File: src/rtl/apb_req_arbiter_if.sv
// Request/response and APB bus signals shared between the arbiter and its environment.
// The master modport is the arbiter's view; the slave modport is the requesters plus the APB slave.
interface apb_req_arbiter_if #(
    parameter int NUM_REQ    = 2,
    parameter int ADDR_WIDTH = 32,
    parameter int DATA_WIDTH = 32
);
    logic [NUM_REQ-1:0]            req_valid;
    logic [NUM_REQ-1:0]            req_ready;
    logic [NUM_REQ-1:0]            req_write;
    logic [NUM_REQ*ADDR_WIDTH-1:0] req_addr;
    logic [NUM_REQ*DATA_WIDTH-1:0] req_wdata;
    logic [NUM_REQ-1:0]            rsp_valid;
    logic [DATA_WIDTH-1:0]         rsp_rdata;
    logic                          rsp_err;
    logic                          PSEL;
    logic                          PENABLE;
    logic                          PWRITE;
    logic [ADDR_WIDTH-1:0]         PADDR;
    logic [DATA_WIDTH-1:0]         PWDATA;
    logic [DATA_WIDTH-1:0]         PRDATA;
    logic                          PREADY;
    logic                          PSLVERR;

    modport master (
        input  req_valid, req_write, req_addr, req_wdata, PRDATA, PREADY, PSLVERR,
        output req_ready, rsp_valid, rsp_rdata, rsp_err, PSEL, PENABLE, PWRITE, PADDR, PWDATA
    );

    modport slave (
        output req_valid, req_write, req_addr, req_wdata, PRDATA, PREADY, PSLVERR,
        input  req_ready, rsp_valid, rsp_rdata, rsp_err, PSEL, PENABLE, PWRITE, PADDR, PWDATA
    );
endinterface

File: src/rtl/apb_req_arbiter.sv
// apb_req_arbiter: APB master front end sharing one APB bus among NUM_REQ requesters.
// Round-robin grant, SETUP/ACCESS sequencing with PREADY wait states, and a wait-cycle
// timeout that aborts a hung transfer and reports it as an error to the owner.
module apb_req_arbiter #(
    parameter int NUM_REQ    = 2,
    parameter int ADDR_WIDTH = 32,
    parameter int DATA_WIDTH = 32,
    parameter int TIMEOUT    = 16
) (
    input  logic              PCLK,
    input  logic              PRESETn,
    apb_req_arbiter_if.master bus
);
    localparam int IDX_W = (NUM_REQ > 1) ? $clog2(NUM_REQ) : 1;
    localparam int CNT_W = $clog2(TIMEOUT + 1);
    localparam logic [IDX_W-1:0] LAST_IDX  = IDX_W'(NUM_REQ - 1);
    localparam logic [CNT_W-1:0] CNT_LIMIT = CNT_W'(TIMEOUT - 1);

    typedef enum logic [1:0] {
        IDLE   = 2'd0,
        SETUP  = 2'd1,
        ACCESS = 2'd2
    } state_t;

    state_t                 state_q, state_d;
    logic [IDX_W-1:0]       rr_q, rr_d;
    logic [CNT_W-1:0]       cnt_q, cnt_d;
    logic                   write_q, write_d;
    logic [ADDR_WIDTH-1:0]  addr_q, addr_d;
    logic [DATA_WIDTH-1:0]  wdata_q, wdata_d;
    logic [IDX_W-1:0]       owner_q, owner_d;
    logic [NUM_REQ-1:0]     rsp_valid_q, rsp_valid_d;
    logic [DATA_WIDTH-1:0]  rsp_rdata_q, rsp_rdata_d;
    logic                   rsp_err_q, rsp_err_d;

    logic                   grant_found;
    logic [IDX_W-1:0]       grant_idx;
    logic                   grant_window;
    logic                   grant_take;
    logic [NUM_REQ-1:0]     req_ready_c;
    int                     cand;
    logic [IDX_W-1:0]       cand_idx;

    // Round-robin search for the first pending requester, starting at the pointer
    always_comb begin
        grant_found = 1'b0;
        grant_idx   = '0;
        cand        = 0;
        cand_idx    = '0;
        for (int i = 0; i < NUM_REQ; i++) begin
            cand = int'(rr_q) + i;
            if (cand >= NUM_REQ) begin
                cand = cand - NUM_REQ;
            end
            cand_idx = IDX_W'(cand);
            if (!grant_found && bus.req_valid[cand_idx]) begin
                grant_found = 1'b1;
                grant_idx   = cand_idx;
            end
        end
    end

    // A new transfer can be accepted when idle or in the completing ACCESS cycle, never in reset
    always_comb begin
        grant_window = PRESETn && ((state_q == IDLE) || ((state_q == ACCESS) && bus.PREADY));
        grant_take   = grant_window && grant_found;
        req_ready_c  = '0;
        if (grant_take) begin
            req_ready_c[grant_idx] = 1'b1;
        end
    end

    // Next state, request latching, wait-cycle counting and response capture
    always_comb begin
        state_d     = state_q;
        rr_d        = rr_q;
        cnt_d       = cnt_q;
        write_d     = write_q;
        addr_d      = addr_q;
        wdata_d     = wdata_q;
        owner_d     = owner_q;
        rsp_valid_d = '0;
        rsp_rdata_d = rsp_rdata_q;
        rsp_err_d   = rsp_err_q;

        case (state_q)
            IDLE: begin
                state_d = IDLE;
            end
            SETUP: begin
                state_d = ACCESS;
            end
            ACCESS: begin
                if (bus.PREADY) begin
                    rsp_valid_d[owner_q] = 1'b1;
                    rsp_rdata_d          = write_q ? '0 : bus.PRDATA;
                    rsp_err_d            = bus.PSLVERR;
                    state_d              = IDLE;
                end else if (cnt_q == CNT_LIMIT) begin
                    rsp_valid_d[owner_q] = 1'b1;
                    rsp_rdata_d          = '0;
                    rsp_err_d            = 1'b1;
                    cnt_d                = cnt_q + CNT_W'(1);
                    state_d              = IDLE;
                end else begin
                    cnt_d = cnt_q + CNT_W'(1);
                end
            end
            default: begin
                state_d = IDLE;
            end
        endcase

        if (grant_take) begin
            write_d = bus.req_write[grant_idx];
            addr_d  = bus.req_addr[int'(grant_idx)*ADDR_WIDTH +: ADDR_WIDTH];
            wdata_d = bus.req_wdata[int'(grant_idx)*DATA_WIDTH +: DATA_WIDTH];
            owner_d = grant_idx;
            rr_d    = (grant_idx == LAST_IDX) ? '0 : grant_idx + IDX_W'(1);
            cnt_d   = '0;
            state_d = SETUP;
        end
    end

    // State, latched request and registered response
    always_ff @(posedge PCLK or negedge PRESETn) begin
        if (!PRESETn) begin
            state_q     <= IDLE;
            rr_q        <= '0;
            cnt_q       <= '0;
            write_q     <= 1'b0;
            addr_q      <= '0;
            wdata_q     <= '0;
            owner_q     <= '0;
            rsp_valid_q <= '0;
            rsp_rdata_q <= '0;
            rsp_err_q   <= 1'b0;
        end else begin
            state_q     <= state_d;
            rr_q        <= rr_d;
            cnt_q       <= cnt_d;
            write_q     <= write_d;
            addr_q      <= addr_d;
            wdata_q     <= wdata_d;
            owner_q     <= owner_d;
            rsp_valid_q <= rsp_valid_d;
            rsp_rdata_q <= rsp_rdata_d;
            rsp_err_q   <= rsp_err_d;
        end
    end

    assign bus.req_ready = req_ready_c;
    assign bus.PSEL      = (state_q != IDLE);
    assign bus.PENABLE   = (state_q == ACCESS);
    assign bus.PWRITE    = write_q;
    assign bus.PADDR     = addr_q;
    assign bus.PWDATA    = wdata_q;
    assign bus.rsp_valid = rsp_valid_q;
    assign bus.rsp_rdata = rsp_rdata_q;
    assign bus.rsp_err   = rsp_err_q;
endmodule

File: src/flat_wrapper.sv
// flat-port wrapper written by rule: the top's interface ports become plain ports
module apb_req_arbiter_flat 
#(
    parameter int NUM_REQ    = 2,
    parameter int ADDR_WIDTH = 32,
    parameter int DATA_WIDTH = 32,
    parameter int TIMEOUT    = 16
)
  (PCLK, PRESETn, bus_req_valid, bus_req_write, bus_req_addr, bus_req_wdata, bus_PRDATA, bus_PREADY, bus_PSLVERR, bus_req_ready, bus_rsp_valid, bus_rsp_rdata, bus_rsp_err, bus_PSEL, bus_PENABLE, bus_PWRITE, bus_PADDR, bus_PWDATA);
  apb_req_arbiter_if #(.NUM_REQ(NUM_REQ), .ADDR_WIDTH(ADDR_WIDTH), .DATA_WIDTH(DATA_WIDTH)) bus_i ();
  input  logic PCLK;
  input  logic PRESETn;
  input wire logic [$bits(bus_i.req_valid)-1:0] bus_req_valid;
  input wire logic [$bits(bus_i.req_write)-1:0] bus_req_write;
  input wire logic [$bits(bus_i.req_addr)-1:0] bus_req_addr;
  input wire logic [$bits(bus_i.req_wdata)-1:0] bus_req_wdata;
  input wire logic [$bits(bus_i.PRDATA)-1:0] bus_PRDATA;
  input wire logic [$bits(bus_i.PREADY)-1:0] bus_PREADY;
  input wire logic [$bits(bus_i.PSLVERR)-1:0] bus_PSLVERR;
  output wire logic [$bits(bus_i.req_ready)-1:0] bus_req_ready;
  output wire logic [$bits(bus_i.rsp_valid)-1:0] bus_rsp_valid;
  output wire logic [$bits(bus_i.rsp_rdata)-1:0] bus_rsp_rdata;
  output wire logic [$bits(bus_i.rsp_err)-1:0] bus_rsp_err;
  output wire logic [$bits(bus_i.PSEL)-1:0] bus_PSEL;
  output wire logic [$bits(bus_i.PENABLE)-1:0] bus_PENABLE;
  output wire logic [$bits(bus_i.PWRITE)-1:0] bus_PWRITE;
  output wire logic [$bits(bus_i.PADDR)-1:0] bus_PADDR;
  output wire logic [$bits(bus_i.PWDATA)-1:0] bus_PWDATA;
  assign bus_i.req_valid = bus_req_valid;
  assign bus_i.req_write = bus_req_write;
  assign bus_i.req_addr = bus_req_addr;
  assign bus_i.req_wdata = bus_req_wdata;
  assign bus_i.PRDATA = bus_PRDATA;
  assign bus_i.PREADY = bus_PREADY;
  assign bus_i.PSLVERR = bus_PSLVERR;
  assign bus_req_ready = bus_i.req_ready;
  assign bus_rsp_valid = bus_i.rsp_valid;
  assign bus_rsp_rdata = bus_i.rsp_rdata;
  assign bus_rsp_err = bus_i.rsp_err;
  assign bus_PSEL = bus_i.PSEL;
  assign bus_PENABLE = bus_i.PENABLE;
  assign bus_PWRITE = bus_i.PWRITE;
  assign bus_PADDR = bus_i.PADDR;
  assign bus_PWDATA = bus_i.PWDATA;
  apb_req_arbiter #(.NUM_REQ(NUM_REQ), .ADDR_WIDTH(ADDR_WIDTH), .DATA_WIDTH(DATA_WIDTH), .TIMEOUT(TIMEOUT)) u_core (.PCLK(PCLK), .PRESETn(PRESETn), .bus(bus_i));
endmodule
File: config.mk
export PLATFORM = ihp-sg13g2
export DESIGN_NAME = apb_req_arbiter_flat
export DESIGN_NICKNAME = d
export VERILOG_FILES = /design/src/rtl/apb_req_arbiter_if.sv /design/src/rtl/apb_req_arbiter.sv /design/src/flat_wrapper.sv
export SDC_FILE = /design/constraint.sdc
export NUM_CORES = 1
export LEC_CHECK = 0
export BUFFER_PORTS_ARGS = -buffer_cell sg13g2_buf_2
export CORE_MARGIN = 20
export CORE_UTILIZATION = 30
export CTS_BUF_LIST = sg13g2_buf_8
export CTS_CLUSTER_DIAMETER = 150
export DETAILED_ROUTE_END_ITERATION = 8
export PLACE_DENSITY = 0.53
export SETUP_SLACK_MARGIN = 0.02
export SYNTH_ARGS = -nofsm -noshare
export SYNTH_HDL_FRONTEND = slang
export SYNTH_SLANG_ARGS = --single-unit
File: constraint.sdc
create_clock -name PCLK -period 3.1 [get_ports PCLK]
set_clock_uncertainty 0.2 [all_clocks]
set_input_delay 0.155 -clock PCLK [delete_from_list [all_inputs] [get_ports PCLK]]
set_output_delay 0.155 -clock PCLK [all_outputs]
set_load 0.02 [all_outputs]
# Yosys cells after proc, flatten, opt, wreduce, memory -nomap -nowiden
# Cells that the tools add are included.
[totals]
register_bits = 109
input_bits = 168
out_inout_bits = 104
word_cells = 77
[classes]
eq_ne = 5
reduce_logical = 14
muxes = 33
n_lt_le_gt_ge = 8
add_sub_neg = 5
n_shift = 2
[ops]
columns = ["op", "n"]
rows = [
  ["variable part select 64 x 7 -> 32 bit", 2],
  ["two-way mux 32 bit", 3],
  ["two-way mux 1 bit", 17],
  ["two-way mux 5 bit", 3],
  ["two-way mux 2 bit", 7],
  ["less-than comparator 1 x 2 -> 1 bit (second input constant)", 4],
  ["logical AND 1 bit", 6],
  ["nonzero test 2 bit", 3],
  ["adder 5 x 1 -> 5 bit (second input constant)", 1],
  ["equality test 5 x 4 -> 1 bit (second input constant)", 1],
  ["inequality test 4 x 2 -> 1 bit (second input constant)", 1],
  ["one-hot mux 2 bit (2 select lines)", 1],
  ["AND reduction 2 bit", 2],
  ["adder 1 x 1 -> 2 bit (second input constant)", 1],
  ["demux 1 bit (select 1 bit)", 2],
  ["equality test 2 x 1 -> 1 bit (second input constant)", 1],
  ["equality test 2 bit (second input constant)", 1],
  [">= comparator 1 bit (second input constant)", 2],
  [">= comparator 1 x 2 -> 1 bit (second input constant)", 1],
  [">= comparator 2 bit (second input constant)", 1],
  ["zero test 2 bit", 1],
  ["inequality test 2 x 1 -> 1 bit (second input constant)", 1],
  ["subtractor 1 bit (second input constant)", 2],
  ["adder 1 bit (second input constant)", 1],
  ["other kinds (2)", 2],
]

# Logic depth before layout (Yosys ltp)
# Gate-level depths: netlist (run 1).
[depth]
depth_word = 13
mapped_depth = 7
ltp_nobuf = 5

# Worst setup path before layout (run 1)
# No wires, ideal clock.
[synth_path]
path_kind = "register to register"
from = "register u_core.state_q[0]"
to = "register u_core.wdata_q[18] (netlist: u_core.bus.PWDATA[18])"
t_arrival_ns = 0.807
setup_time_ns = 0.128
period_less_slack_ns = 1.135
path_stages_with_launch = 7
n_path_buf = 2
t_required_ns = 2.772
setup_slack_ns = 1.965
path_cell_list = "dfrbpq_1 nand2b_2 nor4_2 buf_8 buf_16 a22oi_1 o21ai_1"
[synth_between]
elab_chain_cells = 5
elab_cells_between_ends = 6
[synth_rtl]
columns = ["element", "line", "text"]
rows = [
  ["start: declaration", "apb_req_arbiter.sv:25", "state_t state_q, state_d;"],
  ["start signal: assignment", "apb_req_arbiter.sv:139", "state_q <= state_d;"],
  ["equality test 2 bit", "apb_req_arbiter.sv:65", "grant_window = PRESETn && ((state_q == IDLE) || ((state_q == ACCESS) && bus.PREADY));"],
  ["logical AND 1 bit", "apb_req_arbiter.sv:65", ""],
  ["logical OR 1 bit (*)", "apb_req_arbiter.sv:65", ""],
  ["logical AND 1 bit (*)", "apb_req_arbiter.sv:65", ""],
  ["logical AND 1 bit (*)", "apb_req_arbiter.sv:66", "grant_take = grant_window && grant_found;"],
  ["end signal: assignment", "apb_req_arbiter.sv:144", "wdata_q <= wdata_d;"],
  ["end: declaration", "apb_req_arbiter.sv:30", "logic [DATA_WIDTH-1:0] wdata_q, wdata_d;"],
]
# Every way passes the cells marked *; elsewhere a longest branch is shown, timed or not.
# A chain may end at the register's enable or synchronous reset.

# Final worst setup path (run 1)
[layout_path]
from = "input PRESETn"
to = "register u_core.addr_q[17] (netlist: u_core.bus.PADDR[17])"
[layout_between]
elab_chain_cells = 2
[layout_rtl]
columns = ["element", "line", "text"]
rows = [
  ["start: declaration", "flat_wrapper.sv:12", "input logic PRESETn;"],
  ["logical AND 1 bit", "apb_req_arbiter.sv:65", ""],
  ["logical AND 1 bit", "apb_req_arbiter.sv:66", ""],
  ["end signal: assignment", "apb_req_arbiter.sv:143", "addr_q <= addr_d;"],
  ["end: declaration", "apb_req_arbiter.sv:29", "logic [ADDR_WIDTH-1:0] addr_q, addr_d;"],
]
# No other way between the ends.

==> results.md, run 1 <==
* Multiplexer area fraction after synthesis at 0
* RePlAce Congestion at approximately 0.61
* Clk Latency, worst-skew pair at 0.23 ns
* Share of cells above drive strength 1 at 0.319
* Gr usage total at 0.0781
* Core Area at between 20000 and 30000 um^2
* Synth Area per Inst at about 20 um^2
* Crit Path Class: input pin to register
* Post-Syn Nets at between 600 and 700
* Maxcap violations at 0
* Overflow after GRT at 0
* Simple-gate share of the synthesized area at 0.0789
* Hold Path Depth at 4
* CP bufs+invs at 6
* Pwr/cell area at roughly 320 nW/um^2
* Detail Route Antenna Nets at 0
* Leak at 1.03 uW
* Core Util, Final at 0.495
* 1st-pass router iterations at 4
* Status: finished, violations left
* Ys Warns at 1
* # IOs at 272
* Synthesized instance count at 454
* CP required at 3.00 ns
* Worst path max stage delay at roughly 0.4 ns
* Post-synth cell types at 28
* Sequential fraction of the synthesis area at 0.599
* Xor and xnor area share after synthesis at 0.00651
* Die area at approximately 45000 um^2
* Worst Min Path Start: bus_req_wdata[29]
* Violated checks: fanout limit
* Final nets at around 1100
* Headroom to the max-slew limit at 0.824
* H-tree depth at 4
* Hold path endpoint: u_core.bus.PWDATA[29]$_DFFE_PN0P_
* Post CTS Setup Buffer Count at 0
* CP top delay family: buffers and inverters
* Setup TNS Final at 0 ns
* CTS root buffer: buf_8
* ANT cells at 0
* Worst-path clk slew at ~0.03 ns
* Cell mode on critical path: buf_1
* Area occupied by multi-input gates at approximately 2500 um^2
* CTS Hold Bufs at 155
* Num CTS Buffers at 17
* PostCTS Resize Cnt at 0
* Worst path slowest cell: dlygate4sd3_1
* Worst min-delay path class: input pin to register
* CTS tree: built
* HPWL after detailed placement at about 20000 um
* Area Overhead vs Synth at 58.7%
* Routed length per instance at 28.6 um
* F_max at 0.443 GHz
* Clk sink count at 109
* Critical R2R Launch: u_core.state_q[0]$_DFFE_PN0P_
* Max-fanout violation count at 1
* Worst path cell trace: dlygate4sd3_1 -> buf_2 -> nand2b_2 -> nor4_2 -> buf_1 -> buf_1 -> buf_1 -> a22oi_1 -> dlygate4sd3_1 -> o21ai_1
* Input/output buffers at around 270
* Final count of negative-setup-slack endpoints at 0
* Final Hold Vio Count at 0
* Critical R2R Capture: u_core.bus.PADDR[17]$_DFFE_PN0P_
* CP arrival at 2.16 ns
* VDD IR max at 0.00231 V
* Tap Count at 0
* Crit path max fanout at 8
* Minimum clock period at about 2.3 ns
* CP Capture Type: register
* CP startpoint kind: input pin
* Complex-gate fraction of the synthesized area at 0.198
* DRC at 0
* R2R cell count at 8
* Final period util at 0.728
* Die boundary height at 212 um
* FP Rows at 44
* Synthesis-stage register bit count at between 100 and 150
* Final instance area at between 10000 and 15000 um^2
* Cell Area, Placed at 11100 um^2
* Detailed Route WL at 26700 um
* First DRT Iteration DRCs at 270
* Layout fillers at between 1500 and 2000
* Pwr Total at around 4600 uW
* Largest net degree at the start of global routing at 17
* Cell Area, Synth at a little under 9000 um^2
* Register area at roughly 5300 um^2
* Worst R2R Setup Slack at 0.97 ns
* Max-slew violations at 0
* Vias at a little over 5000
* Main combinational cell family by area after synthesis: compound AO/OA/AOI/OAI gates
* Vias in the first global route at between 5000 and 6000
* Global-route wire length before repair at 39400 um
* Drt via density at ~5.4
* Initial antenna violation count at 0
* RSZ-0062 raised after global routing: false
* Die Wd at ~210 um
* Clock Path Buffers at 2
* Worst slew pin tran at between 0.4 and 0.5 ns
* Initial Utilization at 0.312
==> state kept, by name (all words and copies together) (netlist names) <==
register and count:
u_core.bus.PADDR 32, u_core.bus.PWDATA 32, u_core.bus.rsp_rdata 32, u_core.cnt_q 5, u_core.bus.rsp_valid 2, u_core.state_q 2
u_core.bus.PWRITE 1, u_core.bus.rsp_err 1, u_core.owner_q 1, u_core.rr_q 1
==> worst min-delay path: cells and delay by family <==
kind	cells	cell delay [ns]
buf+inv	1	0.06
compound gates	2	0.12
simple gates	1	0.09
==> per-layer routing <==
| metal | GRT usage | wire length, um | up-vias |
|---|---|---|---|
| Metal3 | 0.118 | 11600 | 109 |
| Metal5 | 0 | 0 | - |
| Metal4 | 0.00177 | 694 | 0 |
| Metal2 | 0.202 | 14400 | 2341 |
| Metal1 | - | - | 2596 |
==> layout make-up <==
class,instances,area share
inverters,73,0.0285
clock buffers,17,0.0283
repair buffers,487,0.386
flip-flops and latches,109,0.377
multi-input cells,243,0.179
clock inverters,3,0.00115
==> through the flow <==
stage / hold WS (ns) / setup WS (ns) / cells
after floorplan: 0.0421 / 1.97 / 454
after global placement: 0.0861 / 1.37 / 753
after detailed placement: 0.0828 / 1.29 / 753
after CTS: -0.0375 / 0.797 / 928
after global routing: 0.0105 / 0.655 / 932
final: 0.0219 / 0.844 / 932
==> Yosys cell counts (all sizes together) <==
master,count,share of area
or2,1,0.0012
nand4,1,0.0012
nand3,1,0.0010
nor2,11,0.0094
dfrbpq,109,0.60
or3,1,0.0016
inv,73,0.045
nor4,3,0.0061
o21ai,68,0.069
and2,33,0.034
a22oi,65,0.079
buf,29,0.073
nor2b,2,0.0024
nor3,3,0.0031
a21oi,1,0.0010
nand2b,5,0.0063
a21o,34,0.048
nand2,2,0.0016
xnor2,4,0.0065
nand3b,8,0.011
==> worst max-delay path by stage <==
| stage | from | endpoint | slack, ns | depth (start not counted) |
|---|---|---|---|---|
| floorplan | u_core.state_q[0]$_DFFE_PN0P_ | u_core.bus.PWDATA[18]$_DFFE_PN0P_ | 1.97 | 6 |
| global placement | PRESETn | u_core.bus.PADDR[11]$_DFFE_PN0P_ | 1.37 | 7 |
| detailed placement | PRESETn | u_core.bus.PADDR[17]$_DFFE_PN0P_ | 1.29 | 7 |
| CTS | PRESETn | u_core.bus.PADDR[17]$_DFFE_PN0P_ | 0.80 | 9 |
| global route | PRESETn | u_core.bus.PADDR[17]$_DFFE_PN0P_ | 0.66 | 9 |
| finish | PRESETn | u_core.bus.PADDR[17]$_DFFE_PN0P_ | 0.84 | 10 |
==> power breakdown <==
part | total [uW] | internal, uW | switching [uW]
logic | 1210 | 584 | 625
registers | 2620 | 2470 | 145
clock network | 730 | 403 | 326
==> cells by family after synthesis <==
| group | count (synthesis) |
|---|---|
| flip-flops | 109 |
| AND/OR/NAND/NOR | 71 |
| AO/OA/AOI/OAI | 168 |
| buffers and inverters | 102 |
| XOR/XNOR | 4 |
==> cell usage in the layout, fill, tap and decap left out, drive strengths merged, types with 2 or more instances in the layout <==
cell type	instances
xnor2	4
o21ai	68
nand2b	5
and2	33
nor2b	2
nor3	3
dlygate4sd3	159
a22oi	65
nand2	2
inv	76
nand3b	8
a21o	34
buf	345
nor2	11
dfrbpq	109
nor4	3
Power figures use the tool's default switching activity.
==> run 2: changes to the inputs <==
==> constraint.sdc (replaced) <==
create_clock -name PCLK -period 2.16 [get_ports PCLK]
set_clock_uncertainty 0.2 [all_clocks]
set_input_delay 0.108 -clock PCLK [delete_from_list [all_inputs] [get_ports PCLK]]
set_output_delay 0.108 -clock PCLK [all_outputs]
set_load 0.02 [all_outputs]
==> results.md, run 2 (same netlist as run 1, synthesis figures left out) <==
* Switching portion of total power at 0.242
* RePlAce Congestion at roughly 0.6
* Worst min-delay path class: input pin to async pin
* Initial Utilization at 0.312
* Core Util, Final at 0.501
* CP startpoint kind: input pin
* Area occupied by multi-input gates at 2530 um^2
* CTS root buffer: buf_8
* Final period util at 0.915
* HPWL after detailed placement at between 20000 and 25000 um
* Worst slew pin tran at around 0.42 ns
* Max-fanout violation count at 1
* Layout fillers at ~1600
* CP required at between 2 and 2.5 ns
* First DRT Iteration DRCs at 236
* Critical R2R Launch: u_core.state_q[0]$_DFFE_PN0P_
* H-tree depth at 4
* Routed length per instance at approximately 28 um
* Status: finished, violations left
* Clk sink count at 109
* Worst-path clk slew at 0.03 ns
* DRC at 0
* Register area at between 5000 and 6000 um^2
* Clk Latency, worst-skew pair at between 0.2 and 0.25 ns
* Gr usage total at 0.0778
* FP Rows at between 40 and 50
* Headroom to the max-slew limit at 0.834
* Seq pwr share at 0.572
* Num CTS Buffers at 17
* ANT cells at 0
* Share of cells above drive strength 1 at 0.319
* Final nets at around 1100
* Core Area at 28600 um^2
* Combinational power share at 0.268
* Max-slew violations at 0
* Pwr/cell area at approximately 460 nW/um^2
* Drt via density at 5.35
* Net Switching at about 1600 uW
* Detailed Route WL at 26600 um
* Final Hold Vio Count at 0
* Global-route wire length before repair at 39200 um
* Vias at ~5100
* RSZ-0062 raised after global routing: false
* Overflow after GRT at 0
* CP arrival at 1.89 ns
* Die area at around 45000 um^2
* Worst path slowest cell: dlygate4sd3_1
* Area Overhead vs Synth at 60.4%
* Detail Route Antenna Nets at 0
* Crit Path Class: input pin to register
* Input/output buffers at between 200 and 300
* Worst path max stage delay at ~0.39 ns
* CTS tree: built
* # IOs at approximately 270
* Die boundary height at 212 um
* Largest net degree at the start of global routing at 17
* Cell mode on critical path: buf_1
* CP Capture Type: register
* Final count of negative-setup-slack endpoints at 0
* Tap Count at 0
* Worst path cell trace: dlygate4sd3_1 -> buf_2 -> nor2b_2 -> nor4_2 -> buf_1 -> buf_1 -> buf_1 -> a22oi_1 -> o21ai_1 -> dlygate4sd3_1
* Violated checks: fanout limit
* Commonest non-fill, non-tap cell in the layout: buf_2
* Die Wd at 212 um
* Crit path max fanout at 8
* Initial antenna violation count at 0
* Leak at between 1 and 1.5 uW
* CP Launch Point: bus_PREADY
* Minimum clock period at 1.98 ns
* VDD IR max at slightly below 0.006 V
* Vias in the first global route at approximately 5400
* Maxcap violations at 0
* 1st-pass router iterations at 4
* Setup TNS Final at 0 ns
* Pint at approximately 5000 uW
* Most frequent cells in the layout: 274 x buf_2, 165 x dlygate4sd3_1, 109 x dfrbpq_1
* Clock Power Share at 0.161
* Clock Path Buffers at 2
* F_max at roughly 0.5 GHz
-- run 2: cell count changes in the layout (fill, tap and decap cells not counted), sizes merged --
cell	before	now
buf	345	351
dlygate4sd3	159	165
-- run 2: worst paths after layout --
path / depth (start not counted) / slack, ns / to
hold / removal: 2 / 0.04 / u_core.bus.PWDATA[31]$_DFFE_PN0P_
setup / recovery: 10 / 0.18 / u_core.bus.PADDR[9]$_DFFE_PN0P_
hold reg to reg: 1 / 0.07 / u_core.bus.rsp_valid[0]$_DFF_PN0_
setup reg to reg: 8 / 0.24 / u_core.bus.PADDR[9]$_DFFE_PN0P_
min in group PCLK: 4 / 0.04 / u_core.bus.PWDATA[29]$_DFFE_PN0P_
max in group asynchronous: 6 / 0.86 / u_core.bus.rsp_rdata[11]$_DFFE_PN0P_
-- run 2: critical path, delay by kind of cell --
| family | cells | cell delay [ns] |
|---|---|---|
| AOI/OAI and AO/OA | 2 | 0.14 |
| buffers and inverters | 6 | 1.42 |
| and+or+nand+nor | 2 | 0.20 |
-- run 2: layout make-up --
type | instances | area share
sequential | 109 | 0.373
inverter | 73 | 0.0281
clock inverter | 3 | 0.00114
timing repair buffer | 499 | 0.393
clock buffer | 17 | 0.0280
multi-input combinational | 243 | 0.177
-- run 2: what timing repair did --
item,4_1_cts,5_1_grt
setup buffers,0,2
hold buffers,156,9
endpoints found under the hold margin,108,11
setup endpoints to repair,0,20
gates resized for setup,0,0
-- run 2: metrics by stage --
step / hold WS, ns / cells / instance area, um^2 / worst slack [ns] / total power (uW)
2_1_floorplan: 0.00501 / 454 / 8920 / 1.03 / 4570
3_3_place_gp: 0.0549 / 757 / 11200 / 0.462 / 5300
3_5_place_dp: 0.0580 / 757 / 11200 / 0.384 / 5310
4_1_cts: -0.134 / 933 / 14100 / 0.0351 / 6610
5_1_grt: 0.0371 / 944 / 14300 / 0.0856 / 6880
6_report: 0.0407 / 944 / 14300 / 0.184 / 6580
-- run 2: layer usage --
layer	track usage	up-vias	wire length, um	share of wire
Metal1	-	2616	-	-
Metal2	0.198	2330	14300	0.54
Metal3	0.121	104	11700	0.44
Metal4	0.00167	0	660	0.025
Metal5	0	-	0	0
-- run 2: power by group through the flow --
stage | clock [uW] | combinational (uW) | sequential (uW)
final | 1060 | 1760 | 3760
after global routing | 1170 | 1900 | 3810
after CTS | 1100 | 1750 | 3770
after detailed placement | 0 | 1530 | 3780
after global placement | 0 | 1530 | 3780
after floorplan | 0 | 493 | 4080
==> run 3: changes to the inputs <==
--- a/config.mk
+++ b/config.mk
@@ -5,13 +5,13 @@
 export SDC_FILE = /design/constraint.sdc
 export NUM_CORES = 1
 export LEC_CHECK = 0
-export BUFFER_PORTS_ARGS = -buffer_cell sg13g2_buf_2
-export CORE_MARGIN = 20
+export CORE_MARGIN = 24
 export CORE_UTILIZATION = 30
 export CTS_BUF_LIST = sg13g2_buf_8
 export CTS_CLUSTER_DIAMETER = 150
 export DETAILED_ROUTE_END_ITERATION = 8
-export PLACE_DENSITY = 0.53
+export DONT_BUFFER_PORTS = 1
+export PLACE_DENSITY = 0.42
 export SETUP_SLACK_MARGIN = 0.02
 export SYNTH_ARGS = -nofsm -noshare
 export SYNTH_HDL_FRONTEND = slang
==> results.md, run 3 (same netlist as run 1, synthesis figures left out) <==
* Pwr Total at slightly above 6000 uW
* Final nets at 829
* Detail Route Antenna Nets at 0
* Area occupied by multi-input gates at approximately 2500 um^2
* RePlAce Congestion at 0.606
* Routed length per instance at 40.3 um
* Headroom to the max-slew limit at 0.711
* Worst path cell trace: dlygate4sd3_1 -> nand2b_2 -> nor4_2 -> buf_8 -> buf_8 -> buf_8 -> buf_2 -> a22oi_1 -> dlygate4sd3_1 -> o21ai_1
* Die Wd at ~220 um
* F_max at 0.522 GHz
* H-tree depth at 4
* FP Rows at 44
* Most frequent cells in the layout: 168 x dlygate4sd3_1, 109 x dfrbpq_1, 75 x inv_1
* GR Util Metal4 at 0.000635
* Area Overhead vs Synth at 35.0%
* Violated checks: fanout limit
* Register area at approximately 5300 um^2
* Clk sink count at between 100 and 150
* Pwr/cell area at a little over 500 nW/um^2
* CP arrival at 1.82 ns
* # placed instances at approximately 470
* Critical R2R Launch: u_core.state_q[0]$_DFFE_PN0P_
* CP Depth at 10
* Crit path max fanout at 8
* Leak at ~1.2 uW
* Final Hold Vio Count at 0
* Share of cells above drive strength 1 at 0.0695
* GR Util Metal3 at 0.114
* Initial antenna violation count at 0
* CP bufs+invs at 6
* CP Launch Point: PRESETn
* Gr usage total at 0.0672
* Max-fanout violation count at 3
* Hold Path Depth at 3
* Detailed Route WL at approximately 27000 um
* Layout fillers at between 1500 and 2000
* Busiest grt layer: Metal2
* Tap Count at 0
* VDD IR max at 0.00339 V
* Worst min-delay path class: input pin to register
* Final Non-Filler Cells at roughly 660
* Crit Path Class: input pin to register
* CTS tree: built
* Final period util at 0.887
* RSZ-0062 raised after global routing: false
* CTS root buffer: buf_8
* CP required at a little over 2 ns
* Num CTS Buffers at 17
* ANT cells at 0
* Core Util, Final at 0.420
* R2R cell count at 9
* # IOs at around 270
* Drt via density at approximately 6.3
* Worst slew pin tran at ~0.72 ns
* Minimum clock period at 1.92 ns
* Metal2 Use GR at 0.158
* Status: finished, violations left
* Overflow after GRT at 0
* Core Area at around 29000 um^2
* First DRT Iteration DRCs at 249
* Global-route wire length before repair at between 30000 and 40000 um
* DRC at 0
* Vias in the first global route at about 4100
* 1st-pass router iterations at 6
* Input/output buffers at 0
* Maxcap violations at 0
* Clock Path Buffers at 2
* Setup TNS Final at 0 ns
* Cell mode on critical path: buf_8
* Worst path slowest cell: dlygate4sd3_1
* Clk Latency, worst-skew pair at roughly 0.23 ns
* Die area at about 50000 um^2
* Vias at 4200
* Max-slew violations at 0
* CP Capture Type: register
* Commonest non-fill, non-tap cell in the layout: dlygate4sd3_1
* Worst path max stage delay at 0.45 ns
* Worst-path clk slew at 0.03 ns
* Initial Utilization at 0.311
* CP top delay family: buffers and inverters
* Hold_ws at 0.00192 ns
* Die boundary height at 220 um
* Worst Min Path Start: bus_req_valid[0]
* Final count of negative-setup-slack endpoints at 0
* HPWL after detailed placement at between 15000 and 20000 um
* Largest net degree at the start of global routing at about 110
* CP startpoint kind: input pin
-- run 3: cell count changes in the layout (fill, tap and decap cells not counted), sizes merged --
cell and change:
buf -285, dlygate4sd3 +3
-- run 3: layout make-up --
class | count | share of cell area
flip-flops and latches | 109 | 0.443
inverters | 73 | 0.0334
clock inverters | 3 | 0.00136
clock buffers | 17 | 0.0333
multi-input cells | 243 | 0.210
repair buffers | 217 | 0.279
-- run 3: where the power goes --
part,total (uW),internal [uW],switching (uW)
sequential,4230,3560,675
combinational,847,503,344
clock,1070,579,489
total,6150,4640,1510
-- run 3: timing repair --
action / CTS / global route
hold buffers: 101 / 68
hold endpoints to repair: 214 / 147
endpoints found under the setup margin: 0 / 23
gates resized for setup: 0 / 0
setup buffers: 0 / 6
-- run 3: path summary, 6_finish.rpt --
check | to | slack [ns]
worst max-delay path | u_core.bus.PADDR[6]$_DFFE_PN0P_ | 0.24
worst min-delay path | u_core.rr_q$_DFFE_PN0P_ | 0.002
worst max register to register | u_core.bus.PADDR[6]$_DFFE_PN0P_ | 0.33
worst min register to register | u_core.bus.rsp_valid[0]$_DFF_PN0_ | 0.07
max in group asynchronous | u_core.bus.rsp_rdata[0]$_DFFE_PN0P_ | 0.71
min in group asynchronous | u_core.state_q[1]$_DFFE_PN0P_ | 0.81
-- run 3: tightest hold or removal path, stage by stage --
cell and delay, ns:
nor2_1 0.04, or3_2 0.12, a21o_1 0.11
-- run 3: through the flow --
stage                     setup WS [ns]  area (um^2)
after floorplan                    1.03         8920
after global placement            0.405         8750
after detailed placement          0.288         8760
after CTS                        0.0623        10800
after global routing              0.155        12000
final                             0.245        12000
-- run 3: metal layers --
| metal | vias up | wire, um |
|---|---|---|
| Metal3 | 98 | 12300 |
| Metal4 | 0 | 534 |
| Metal2 | 2044 | 13800 |
| Metal1 | 2058 | - |
| Metal5 | - | 0 |
